===== config.mk =====
export PLATFORM = asap7
export DESIGN_NAME = apb_spi_ctrl
export DESIGN_NICKNAME = d
export VERILOG_FILES = /design/src/rtl/apb_spi_ctrl.sv
export SDC_FILE = /design/constraint.sdc
export NUM_CORES = 1
export LEC_CHECK = 0
export BUFFER_PORTS_ARGS = -buffer_cell BUFx4_ASAP7_75t_R
export CAP_MARGIN = 20
export CORE_ASPECT_RATIO = 1.4
export CORE_UTILIZATION = 50
export CORNER = BC
export CTS_CLUSTER_DIAMETER = 20
export DETAILED_ROUTE_END_ITERATION = 12
export PLACE_DENSITY = 0.84
export SYNTH_ARGS = -nofsm -noshare
export SYNTH_HDL_FRONTEND = slang
export SYNTH_SLANG_ARGS = --single-unit
export TNS_END_PERCENT = 50

===== constraint.sdc =====
# times in ps, capacitances in fF
create_clock -name clk -period 450 [get_ports clk]
set_input_delay 22.5 -clock clk [delete_from_list [all_inputs] [get_ports clk]]
set_output_delay 22.5 -clock clk [all_outputs]
set_load 5 [all_outputs]

===== src/rtl/apb_spi_ctrl.sv =====
// APB3 register front-end for the SPI master: holds one TX and one RX word,
// launches transfers through a three-state FSM and reports status and interrupt.
module apb_spi_ctrl #(
  parameter int WORD_LENGTH = 8,
  parameter int ADDR_WIDTH  = 4
) (
  input  logic                   clk,
  input  logic                   rst_n,
  input  logic                   psel,
  input  logic                   penable,
  input  logic                   pwrite,
  input  logic [ADDR_WIDTH-1:0]  paddr,
  input  logic [31:0]            pwdata,
  output logic [31:0]            prdata,
  output logic                   pready,
  output logic                   pslverr,
  output logic                   spi_start,
  output logic [WORD_LENGTH-1:0] spi_wdata,
  input  logic                   spi_ready,
  input  logic [WORD_LENGTH-1:0] spi_rdata,
  input  logic                   spi_rx_valid,
  output logic                   irq,
  output logic [1:0]             dbg_state
);

  typedef enum logic [1:0] {
    S_IDLE      = 2'd0,
    S_START     = 2'd1,
    S_WAIT_DONE = 2'd2
  } state_t;

  state_t                 state, state_nxt;
  logic                   ctrl_en, ctrl_irq_en;
  logic                   tx_full, rx_valid, overrun;
  logic [WORD_LENGTH-1:0] tx_hold, rx_hold;

  logic       access, wr_ctrl, wr_status, wr_tx, wr_rx, rd_rx;
  logic       tx_wr_err, tx_accept, capture, overrun_set, busy;
  logic [1:0] reg_sel;
  logic       unused_bits;

  assign reg_sel   = paddr[3:2];
  assign access    = psel & penable;
  assign wr_ctrl   = access & pwrite & (reg_sel == 2'd0);
  assign wr_status = access & pwrite & (reg_sel == 2'd1);
  assign wr_tx     = access & pwrite & (reg_sel == 2'd2);
  assign wr_rx     = access & pwrite & (reg_sel == 2'd3);
  assign rd_rx     = access & ~pwrite & (reg_sel == 2'd3);

  // The START cycle frees the TX slot at its closing edge, so a write landing
  // on that same edge is accepted and refills the slot.
  assign tx_wr_err   = wr_tx & tx_full & (state != S_START);
  assign tx_accept   = wr_tx & ~tx_wr_err;
  assign capture     = (state == S_WAIT_DONE) & spi_rx_valid;
  assign overrun_set = capture & rx_valid & ~rd_rx;
  assign busy        = (state != S_IDLE);

  assign pready      = 1'b1;
  assign pslverr     = tx_wr_err | wr_rx;
  assign dbg_state   = state;
  assign unused_bits = ^{paddr, pwdata};

  always_comb begin
    prdata = '0;
    if (psel && !pwrite) begin
      case (reg_sel)
        2'd0: prdata[1:0] = {ctrl_irq_en, ctrl_en};
        2'd1: prdata[3:0] = {overrun, busy, rx_valid, tx_full};
        2'd3: prdata[WORD_LENGTH-1:0] = rx_hold;
        default: prdata = '0;
      endcase
    end
  end

  // Master handshake: spi_ready=1 means the master can accept a word; spi_start
  // is a one-cycle launch with spi_wdata valid from then until spi_rx_valid,
  // which qualifies spi_rdata for exactly the cycle it is high.
  always_comb begin
    state_nxt = state;
    spi_start = 1'b0;
    case (state)
      S_IDLE:      if (ctrl_en && tx_full && spi_ready) state_nxt = S_START;
      S_START: begin
        spi_start = 1'b1;
        state_nxt = S_WAIT_DONE;
      end
      S_WAIT_DONE: if (spi_rx_valid) state_nxt = S_IDLE;
      default:     state_nxt = S_IDLE;
    endcase
  end

  always_ff @(posedge clk or negedge rst_n) begin
    if (!rst_n) begin
      state       <= S_IDLE;
      ctrl_en     <= 1'b0;
      ctrl_irq_en <= 1'b0;
      tx_full     <= 1'b0;
      rx_valid    <= 1'b0;
      overrun     <= 1'b0;
      tx_hold     <= '0;
      rx_hold     <= '0;
      spi_wdata   <= '0;
      irq         <= 1'b0;
    end else begin
      state <= state_nxt;
      irq   <= ctrl_irq_en & rx_valid;

      if (wr_ctrl) begin
        ctrl_en     <= pwdata[0];
        ctrl_irq_en <= pwdata[1];
      end

      if (state == S_IDLE && state_nxt == S_START) spi_wdata <= tx_hold;

      if (tx_accept) begin
        tx_hold <= pwdata[WORD_LENGTH-1:0];
        tx_full <= 1'b1;
      end else if (state == S_START) begin
        tx_full <= 1'b0;
      end

      if (capture) begin
        rx_hold  <= spi_rdata;
        rx_valid <= 1'b1;
      end else if (rd_rx) begin
        rx_valid <= 1'b0;
      end

      if (overrun_set)                overrun <= 1'b1;
      else if (wr_status && pwdata[3]) overrun <= 1'b0;
    end
  end

endmodule


======== After elaboration in Yosys (flattened, before gate mapping) ========
Cells that the tools add are included.
word-level totals
  output and inout port bits .............. 46
  input bits .............................. 51
  logic and storage cells ................. 62
  register bits after elaboration ......... 32
cells by class
  reductions and logical operators ........ 12
  multiplexer cells ....................... 14
  equal/unequal tests ..................... 7
  bitwise gates (word level) .............. 19
operator list
  operator            count
  $and 1x1->1         15
  $pmux 2 s3          2
  $mux 8              1
  $reduce_bool 2->1   4
  $mux 1              7
  $eq 2x1->1 const B  3
  $eq 2x2->1 const B  3
  $logic_and 1x1->1   5
  $logic_not 2->1     2
  $mux 2              2
  $mux 4              1
  $pmux 2 s2          1
  $not 1->1           3
  $ne 2x1->1 const B  1
  $logic_not 1->1     1
  $or 1x1->1          1

======== Longest topological paths before layout ========
Gate-level depths: netlist of the first run.
  depth in word-level cells ............... 8
  mapped depth ............................ 6
  depth with buffers taken out ............ 4

======== Worst setup path before layout of the first run ========
Ideal clock, no wire load.
  path type ............................... flip-flop to output port
  start point ............................. reg state[0] (netlist: dbg_state[0])
  end point ............................... out pslverr
  buffers on the path ..................... 1
  path slack .............................. 276.9 ps
  cell stages (with the launch flop) ...... 6
  data required time ...................... 427.5 ps
  arrival time ............................ 150.6 ps
  path through ............................ DFFASRHQNx1 -> INVx2 -> AO21x1 -> BUFx3 -> INVx1 -> OA21x2
between the ends
  cells in the longest elaborated chain, start to end .. 3
RTL lines
  element                   line  text
  start: declaration        32    state_t state, state_nxt;
  start signal: assignment  105   state <= state_nxt;
  $ne 2x1->1                52    assign tx_wr_err = wr_tx & tx_full & (state != S_START);
  $and 1x1->1               52
  $or 1x1->1                59    assign pslverr = tx_wr_err | wr_rx;
  end: declaration          16    output logic pslverr,
Every way passes these cells.

======== Final worst setup path of the first run ========
Ends and elaborated chain as after synthesis.

==> summary.md, run 1 <==
| Metric | Value |
|---|---|
| Status | finished, final reports clean |
| Adder-Cell Fraction of Synth Area | 0% |
| Avg Cell Area, Syn | 0.138 um2 |
| Mapped Cells | roughly 180 |
| WL per Instance | approximately 1.4 um |
| Final Hold Viols | 0 |
| Grt total ovfl | 0 |
| Register-to-Register Setup Slack | 265 ps |
| Hold Slack | 2.81 ps |
| CP Cell Sequence | INVx2 > AO21x1 > INVx1 > OA21x2 > BUFx4 |
| Antenna viol nets, final | 0 |
| Period utilization | 53.2% |
| IO Pins | 97 |
| Vias | approximately 1,600 |
| CTS buffer count | 5 |
| DRC | 0 |
| Largest family of logic cells by synthesized area | compound AO/OA/AOI/OAI gates |
| Min-delay src | spi_rdata[4] |
| Diode count | 0 |
| Area Growth Syn to Fin | 26.0% |
| Setup TNS | 0 ps |
| Vias per inst | between 5 and 6 |
| WHS Path Cells | 2 |
| Htree depth | 2 |
| Final min period | around 240 ps |
| XOR/XNOR Fraction of Synth Area | 0% |
| Async SR Flop Fraction | 100% |
| M2 Wirelength | approximately 130 um |
| Count leader, synth | DFFASRHQNx1 |
| Layout filler cell count | 256 |
| Commonest cells post-synth | 32 x DFFASRHQNx1, 27 x BUFx2, 21 x INVx1, 19 x AO21x1, 16 x NAND2x1 |
| Crit path largest cell delay | about 61 ps |
| CP Launch Type | flip-flop |
| Critical Path RT | approximately 430 ps |
| RSZ-0062 raised after global routing | false |
| # placed instances | around 310 |
| Worst slew margin | roughly 65% |
| VDD IR max | between 5000 and 6000 uV |
| R2r worst-path depth | 4 |
| Max-slew violations | 0 |
| Slowest-stage cell, CP | DFFASRHQNx1 |
| First-pass GRT wire length | 718 um |
| Largest net degree at the start of global routing | 33 |
| Hold Path Sink | rx_hold[4] |
| Compound-Gate Fraction of Synth Area | around 18% |
| WL M3 | 210 um |
| Share of layout cells above drive strength 1 | a little under a third |
| Worst-margin pin slew | 113 ps |
| Pwr Density | approximately 15,000 nW/um2 |
| Final Cell Area | 31.3 um2 |
| FF-to-FF Start | dbg_state[1] |
| Syn Std Cell Area | about 25 um2 |
| Gr usage total | under 10% |
| Max layer used | M5 |
| Die width | between 7 and 8 um |
| Reg-to-Reg End | rx_valid |
| Die Area | 82.4 um2 |
| CTS root buf | BUFx2 |
| Number of global-route vias before repair | around 1,700 |
| DR WL M4 | 49 um |
| Hold WC Path Type | primary input to flip-flop |
| Fin nets | 308 |
| TritonRoute pass-1 iters | 3 |
| Share of the synthesized area in the top cell type | 48.7% |
| Critical path type | flip-flop to output pin |
| Synth Flop Type | DFFASRHQNx1 |
| Standard-cell rows | 30 |
| Kind of end point of the critical path | output pin |
| Worst Path Arrival | 217 ps |
| Fin cells | around 320 |
| IO Port Bufs | 45 |
| Final wirelength | roughly 430 um |
| Drt first-iter violations | 27 |
| Critical path fanouts, max | 11 |
| # clock sinks | 32 |
| #FFs+latches synth | 32 |
| Yosys warnings | 1 |
| Clock Latency Late Sink | 35 ps |
| Initial core utilization | 52.2% |
| Synth area leaders | DFFASRHQNx1 49%, BUFx2 7.9%, AO21x1 6.7% |
| Post-synthesis cell type with the largest combined area | DFFASRHQNx1 |
| Area post-placement | 30.9 um2 |
| Max Cap Viol | 0 |
| Setup violations, final | 0 |
| Max Freq | 4.18 GHz |
| Leak Pwr | around 14 nW |
| Clk_skew | 2.48 ps |
| Core Box Area | 47.7 um2 |
| Die extent in y | between 10 and 15 um |
| GP Congestion | between 0.4 and 0.5 |
| DP HPWL | 346 um |
| Sequential area share after synthesis | between 40% and 50% |
| CTS clock-pin slew for the worst setup and hold paths | 20 ps |
| Simple-gate area share of the yosys netlist | ~17% |
| CTS tree | done |
| Yosys cell types | 26 |
| Clock Tree Buf Depth | 2 |
flip-flops by register name, summed over array words and instances (netlist names):
signal / cells
tx_full: 1
irq: 1
rx_hold: 8
rx_valid: 1
dbg_state: 2
ctrl_en: 1
spi_wdata: 8
overrun: 1
ctrl_irq_en: 1
tx_hold: 8
worst max-delay path by stage:
stage	startpoint	slack, ps	endpoint
final	dbg_state[0]	211	pslverr
after CTS	dbg_state[0]	211	pslverr
after floorplan	dbg_state[0]	277	pslverr
after detailed placement	dbg_state[0]	253	pslverr
after global routing	dbg_state[0]	204	pslverr
after global placement	dbg_state[0]	252	pslverr
routing by layer:
| metal | vias to the layer above | global-route usage [%] |
|---|---|---|
| M3 | 108 | 13.0 |
| M7 | - | 0 |
| M6 | 0 | 0 |
| M1 | 644 | - |
| M5 | 0 | 3.85 |
| M4 | 47 | 4.06 |
| M2 | 844 | 13.2 |
cell families after synthesis:
family                 count (synthesis)
AO/OA/AOI/OAI                         45
buffers and inverters                 56
flip-flops                            32
other                                  2
AND/OR/NAND/NOR                       46
per-stage QoR:
stage | worst slack, ps | utilization (%) | total power, mW
final | 211 | 65.7 | 0.474
after CTS | 211 | 65.7 | 0.477
after global routing | 204 | 65.7 | 0.491
after detailed placement | 253 | 64.8 | 0.432
after floorplan | 277 | - | 0.390
after global placement | 252 | 64.8 | 0.429
worst max-delay path, delay by kind of cell, from the launching register on:
kind	cells	cell delay (ps)
AOI/OAI and AO/OA	2	65
DFF	1	61
buffers and inverters	3	52
cell usage in the layout, fill, tap and decap left out:
master / count
OAI22x1: 1
OA21x2: 11
DFFASRHQNx1: 32
AND4x1: 3
BUFx4: 45
OA211x2: 6
AOI21x1: 6
AND3x1: 4
AO21x2: 1
AND2x2: 3
OR3x1: 3
BUFx2: 6
TIELOx1: 24
NOR2x1: 15
INVx2: 2
NAND2x1: 16
AND5x2: 1
AO21x1: 19
INVx1: 21
INVx4: 1
TIEHIx1: 33
OAI21x1: 1
OR2x2: 1
power by group:
part | internal, mW | leakage (nW) | switching (mW)
clock network | 0.0151 | 0.217 | 0.0313
logic | 0.103 | 10.2 | 0.109
registers | 0.178 | 3.77 | 0.0382
area by class of cell:
| cell class | instances | area [um2] | area share, % |
|---|---|---|---|
| sequential | 32 | 12.1 | 38.7 |
| multi-input combinational | 91 | 8.82 | 28.1 |
| timing repair buffer | 46 | 4.67 | 14.9 |
| tie | 57 | 2.49 | 7.95 |
| tap | 60 | 1.75 | 5.58 |
| inverter | 24 | 1.12 | 3.58 |
| clock buffer | 5 | 0.365 | 1.16 |
repair_timing:
item                      CTS  global route
setup buffers               0             0
hold endpoints to repair   32             0
hold buffers                1             0
gates resized for setup     0             0
Note: power is estimated with default switching activity, not from simulation.
==> run 2, diff against run 1 <==
--- a/config.mk
+++ b/config.mk
@@ -8,11 +8,11 @@
 export BUFFER_PORTS_ARGS = -buffer_cell BUFx4_ASAP7_75t_R
 export CAP_MARGIN = 20
 export CORE_ASPECT_RATIO = 1.4
-export CORE_UTILIZATION = 50
+export CORE_UTILIZATION = 47
 export CORNER = BC
 export CTS_CLUSTER_DIAMETER = 20
 export DETAILED_ROUTE_END_ITERATION = 12
-export PLACE_DENSITY = 0.84
+export PLACE_DENSITY = 0.8
 export SYNTH_ARGS = -nofsm -noshare
 export SYNTH_HDL_FRONTEND = slang
 export SYNTH_SLANG_ARGS = --single-unit
==> constraint.sdc (replaced) <==
# times in ps, capacitances in fF
create_clock -name clk -period 240 [get_ports clk]
set_input_delay 12 -clock clk [delete_from_list [all_inputs] [get_ports clk]]
set_output_delay 12 -clock clk [all_outputs]
set_load 5 [all_outputs]
==> summary.md, run 2 (same netlist as run 1, synthesis figures left out) <==
| Metric | Value |
|---|---|
| Status | finished, final reports clean |
| Clock Latency Late Sink | 36 ps |
| Slowest-stage cell, CP | DFFASRHQNx1 |
| Gr usage total | under 10% |
| GP Congestion | slightly above 0.5 |
| Max Freq | about 4.4 GHz |
| Diode count | 0 |
| Fin cells | approximately 340 |
| CTS clock-pin slew for the worst setup and hold paths | about 21 ps |
| DP HPWL | approximately 340 um |
| Critical Path RT | roughly 230 ps |
| Crit path largest cell delay | about 61 ps |
| CTS tree | done |
| Layout filler cell count | 279 |
| Max-slew violations | 0 |
| DRC | 0 |
| Pwr Density | approximately 28,000 nW/um2 |
| Largest net degree at the start of global routing | 33 |
| Max Cap Viol | 0 |
| Initial core utilization | between 40% and 50% |
| Reg area | approximately 12 um2 |
| Drt first-iter violations | 19 |
| CP Cell Sequence | INVx2 > AO21x1 > INVx1 > OA21x2 > BUFx4 |
| Worst-margin pin slew | 103 ps |
| WL per Instance | about 1.3 um |
| Final min period | about 230 ps |
| RSZ-0062 raised after global routing | false |
| Htree depth | 2 |
| Die width | approximately 8 um |
| Kind of end point of the critical path | output pin |
| CTS buffer count | 5 |
| Period utilization | a little over nine tenths |
| Die extent in y | about 11 um |
| Core Box Area | 51.1 um2 |
| Worst Path Arrival | about 220 ps |
| Critical path fanouts, max | 11 |
| Post-CTS Resized | 0 |
| Vias per inst | approximately 5.1 |
| Antenna viol nets, final | 0 |
| Buf+Inv Stages, Crit Path | 3 |
| Final worst setup slack | 11.1 ps |
| TritonRoute pass-1 iters | 2 |
| Setup WS pre-CTS | 53.6 ps |
| Die Area | around 86 um2 |
| IO Pins | between 90 and 100 |
| Clk_skew | ~2.7 ps |
| Fin nets | 328 |
| Setup violations, final | 0 |
| Commonest non-fill, non-tap cells in the layout | 45 x BUFx4, 33 x TIEHIx1, 32 x DFFASRHQNx1 |
| Commonest non-fill, non-tap cell in the layout | BUFx4 |
| Critical path type | flip-flop to output pin |
| First-pass GRT wire length | 731 um |
| Standard-cell rows | 31 |
| Grt total ovfl | 0 |
| CP Launch Type | flip-flop |
| Final wirelength | between 400 and 500 um |
| Vias | 1,718 |
| Crit-path leading delay family | compound AO/OA/AOI/OAI gates |
| Largest regs | rx_hold (8), spi_wdata (8), tx_hold (8) |
| IO Port Bufs | 45 |
| Leak Pwr | roughly 15 nW |
| Number of global-route vias before repair | 1,734 |
| # clock sinks | 32 |
| Worst slew margin | about two thirds |
| # placed instances | around 310 |
| Clock Tree Buf Depth | 2 |
| Area Growth Syn to Fin | 33.3% |
| Area of the multi-input gates | between 8 and 9 um2 |
| CTS root buf | BUFx2 |
| Setup TNS | 0 ps |
| VDD IR max | 4630 uV |
| Final Hold Viols | 0 |
| Hold WC Path Type | primary input to flip-flop |
| Share of layout cells above drive strength 1 | around 36% |
## run 2: area by class of cell
type | instances | share of cell area, %
clock buffer | 7 | 2.02
tap | 62 | 5.45
sequential | 32 | 36.6
tie | 57 | 7.51
multi-input combinational | 91 | 26.6
inverter | 24 | 3.38
timing repair buffer | 66 | 18.5
## run 2: path summary, 6_finish.rpt
check | end | cells past startpoint | startpoint | slack [ps]
worst max-delay path | pslverr | 5 | dbg_state[0] | 11
worst min register to register | overrun | 1 | overrun | 40
min in group asynchronous | spi_wdata[3] | 3 | rst_n | 18
max in group asynchronous | rx_valid | 3 | rst_n | 199
worst min-delay path | rx_hold[5] | 3 | spi_rdata[5] | 4
worst max register to register | tx_hold[1] | 4 | dbg_state[0] | 59
## run 2: metrics by stage
step / hold WS [ps] / total power, mW / instance area [um2] / util [%]
2_1_floorplan: -4.90 / 0.731 / 27.3 / -
3_3_place_gp: 24.4 / 0.806 / 31.1 / 60.8
3_5_place_dp: 23.9 / 0.810 / 31.1 / 60.8
4_1_cts: 2.37 / 0.940 / 33.2 / 65.0
5_1_grt: 0.612 / 0.968 / 33.2 / 65.0
6_report: 3.52 / 0.936 / 33.2 / 65.0
## run 2: report_power, final
group,total (mW),internal (mW),switching [mW],leakage (nW)
registers,0.406,0.334,0.0720,3.77
clock network,0.125,0.0613,0.0636,0.489
logic,0.405,0.199,0.206,11.1
## run 2: tightest hold or removal path: cells and delay by family
family | cells | cell delay [ps]
buffers and inverters | 2 | 27
AO/OA/AOI/OAI | 1 | 14
## run 2: what timing repair did
| item | in CTS | in global routing |
|---|---|---|
| setup buffers | 0 | 0 |
| hold buffers | 20 | 0 |
| hold endpoints to repair | 53 | 0 |
## run 2: layer usage
metal | wire length, um | track usage (%)
M2 | 151 | 12.4
M3 | 212 | 12.6
M4 | 46 | 3.91
M5 | 35 | 3.64
M6 | 0 | 0
M7 | 0 | 0
==> run 3, diff against run 2 <==
--- a/config.mk
+++ b/config.mk
@@ -12,7 +12,7 @@
 export CORNER = BC
 export CTS_CLUSTER_DIAMETER = 20
 export DETAILED_ROUTE_END_ITERATION = 12
-export PLACE_DENSITY = 0.8
+export PLACE_DENSITY = 0.78
 export SYNTH_ARGS = -nofsm -noshare
 export SYNTH_HDL_FRONTEND = slang
 export SYNTH_SLANG_ARGS = --single-unit
==> constraint.sdc (replaced) <==
# times in ps, capacitances in fF
create_clock -name clk -period 240 [get_ports clk]
set_input_delay 12 -clock clk [delete_from_list [all_inputs] [get_ports clk]]
set_output_delay 12 -clock clk [all_outputs]
set_load 2 [all_outputs]
==> summary.md, run 3 (same netlist as run 1, synthesis figures left out) <==
| Metric | Value |
|---|---|
| Status | finished, final reports clean |
| RSZ-0062 raised after global routing | false |
| Commonest non-fill, non-tap cells in the layout | 45 x BUFx4, 33 x TIEHIx1, 32 x DFFASRHQNx1 |
| Reg power frac | between 40% and 50% |
| Vias per inst | approximately 5 |
| Critical path type | flip-flop to output pin |
| CP Cell Sequence | INVx2 > AO21x1 > INVx1 > OA21x2 > BUFx4 |
| IO Port Bufs | between 40 and 50 |
| Vias | about 1,700 |
| DRC | 0 |
| Diode count | 0 |
| Layout filler cell count | roughly 280 |
| GP Congestion | 0.511 |
| Die extent in y | between 10 and 15 um |
| Combinational power share | between 40% and 50% |
| Clock Tree Buf Depth | 2 |
| Final wirelength | 438 um |
| CP Launch Type | flip-flop |
| Min-delay src | spi_rdata[1] |
| CTS root buf | BUFx2 |
| VDD IR max | between 4000 and 5000 uV |
| Die width | roughly 8 um |
| Fin nets | 330 |
| WHS Path Cells | 3 |
| Post-CTS Resized | 0 |
| Switching power total | between 0.2 and 0.3 mW |
| Final worst setup slack | ~13 ps |
| Final Hold Viols | 0 |
| Reg-to-Reg End | tx_hold[4] |
| Number of global-route vias before repair | about 1,700 |
| Pwr Total | around 0.89 mW |
| Sw Share | between 30% and 40% |
| Critical path fanouts, max | 11 |
| Kind of end point of the critical path | output pin |
| Setup TNS | 0 ps |
| Grt total ovfl | 0 |
| Final min period | approximately 230 ps |
| Leak Pwr | between 15 and 20 nW |
| Period utilization | around 94% |
| Clock Latency Late Sink | between 30 and 40 ps |
| Drt first-iter violations | 13 |
| TritonRoute pass-1 iters | 2 |
| Area Growth Syn to Fin | 33.9% |
| Share of layout cells above drive strength 1 | 36.2% |
| Hold WC Path Type | primary input to flip-flop |
| Register-to-Register Setup Slack | between 50 and 60 ps |
| Initial core utilization | 48.7% |
| Crit path largest cell delay | between 60 and 70 ps |
| Commonest non-fill, non-tap cell in the layout | BUFx4 |
| IO Pins | 97 |
| Max-slew violations | 0 |
| R2r worst-path depth | 4 |
| Setup violations, final | 0 |
| Cell Int Power | 0.593 mW |
| Worst Setup EP | pslverr |
| Critical Path RT | 228 ps |
| Core Box Area | approximately 51 um2 |
| # clock sinks | 32 |
| Antenna viol nets, final | 0 |
| # placed instances | 312 |
| Critical path launch point | dbg_state[0] |
| Htree depth | 2 |
| Max Cap Viol | 0 |
| CTS buffer count | 5 |
| Gr usage total | under 10% |
| Clk_skew | 3.51 ps |
| Clock share of power | between 10 and 15% |
| Slowest-stage cell, CP | DFFASRHQNx1 |
| Largest net degree at the start of global routing | 33 |
| Worst-margin pin slew | between 100 and 150 ps |
| Worst slew margin | 66.5% |
| CTS tree | done |
| Fin cells | 341 |
| Standard-cell rows | 31 |
| Max Freq | ~4.4 GHz |
| FF-to-FF Start | dbg_state[0] |
| First-pass GRT wire length | 729 um |
| Die Area | 86.5 um2 |
| DP HPWL | roughly 330 um |
| Largest regs | rx_hold (8), spi_wdata (8), tx_hold (8) |
| WL per Instance | 1.28 um |
| CTS clock-pin slew for the worst setup and hold paths | 22 ps |
| Worst Path Arrival | roughly 210 ps |
| Setup WS pre-CTS | ~56 ps |
| Pwr Density | ~27,000 nW/um2 |
==> run 3: cell types whose count changed in the layout (fill, tap and decap cells not counted) <==
cell / previous run / this run
BUFx2: 26 / 28
==> run 3: worst min path at each step <==
stage | to
floorplan | ctrl_en
global placement | spi_wdata[3]
detailed placement | tx_hold[3]
CTS | rx_hold[6]
global route | rx_hold[1]
finish | rx_hold[1]
==> run 3: layout make-up <==
type	instances	area, um2	area share [%]
flip-flops and latches	32	12.1	36.4
tie cells	57	2.49	7.48
repair buffers	68	6.28	18.9
multi-input cells	91	8.82	26.5
well taps	62	1.81	5.42
clock buffers	7	0.671	2.01
inverters	24	1.12	3.37
==> run 3: power groups by stage <==
stage	Combinational (mW)	Clock [mW]	Sequential, mW
finish	0.356	0.126	0.405
global route	0.373	0.133	0.411
CTS	0.358	0.128	0.406
detailed placement	0.349	0	0.412
global placement	0.347	0	0.411
floorplan	0.278	0	0.405
==> run 3: layer usage <==
layer | routed length, um | GRT usage, % | vias to the layer above
M3 | 204 | 12.5 | 112
M2 | 143 | 12.6 | 897
M1 | - | - | 690
M4 | 54 | 4.25 | 43
M5 | 34 | 3.89 | 0
M6 | 0 | 0 | 0
M7 | 0 | 0 | -
==> run 3: critical path: cells and delay by family, from the launching register on <==
kind            cells  cell delay [ps]
compound gates      2               65
buf+inv             3               50
flops               1               61
==> run 3: stage by stage <==
step | util (%) | instance area, um2 | hold WS [ps]
2_1_floorplan | - | 27.3 | -4.90
3_3_place_gp | 60.8 | 31.1 | 24.3
3_5_place_dp | 60.8 | 31.1 | 24.4
4_1_cts | 65.0 | 33.2 | 1.02
5_1_grt | 65.3 | 33.3 | 0.0909
6_report | 65.3 | 33.3 | 1.86
==> run 3: repair_timing <==
item,in CTS,in global routing
hold buffers,20,2
endpoints found under the hold margin,53,2
setup buffers,0,0
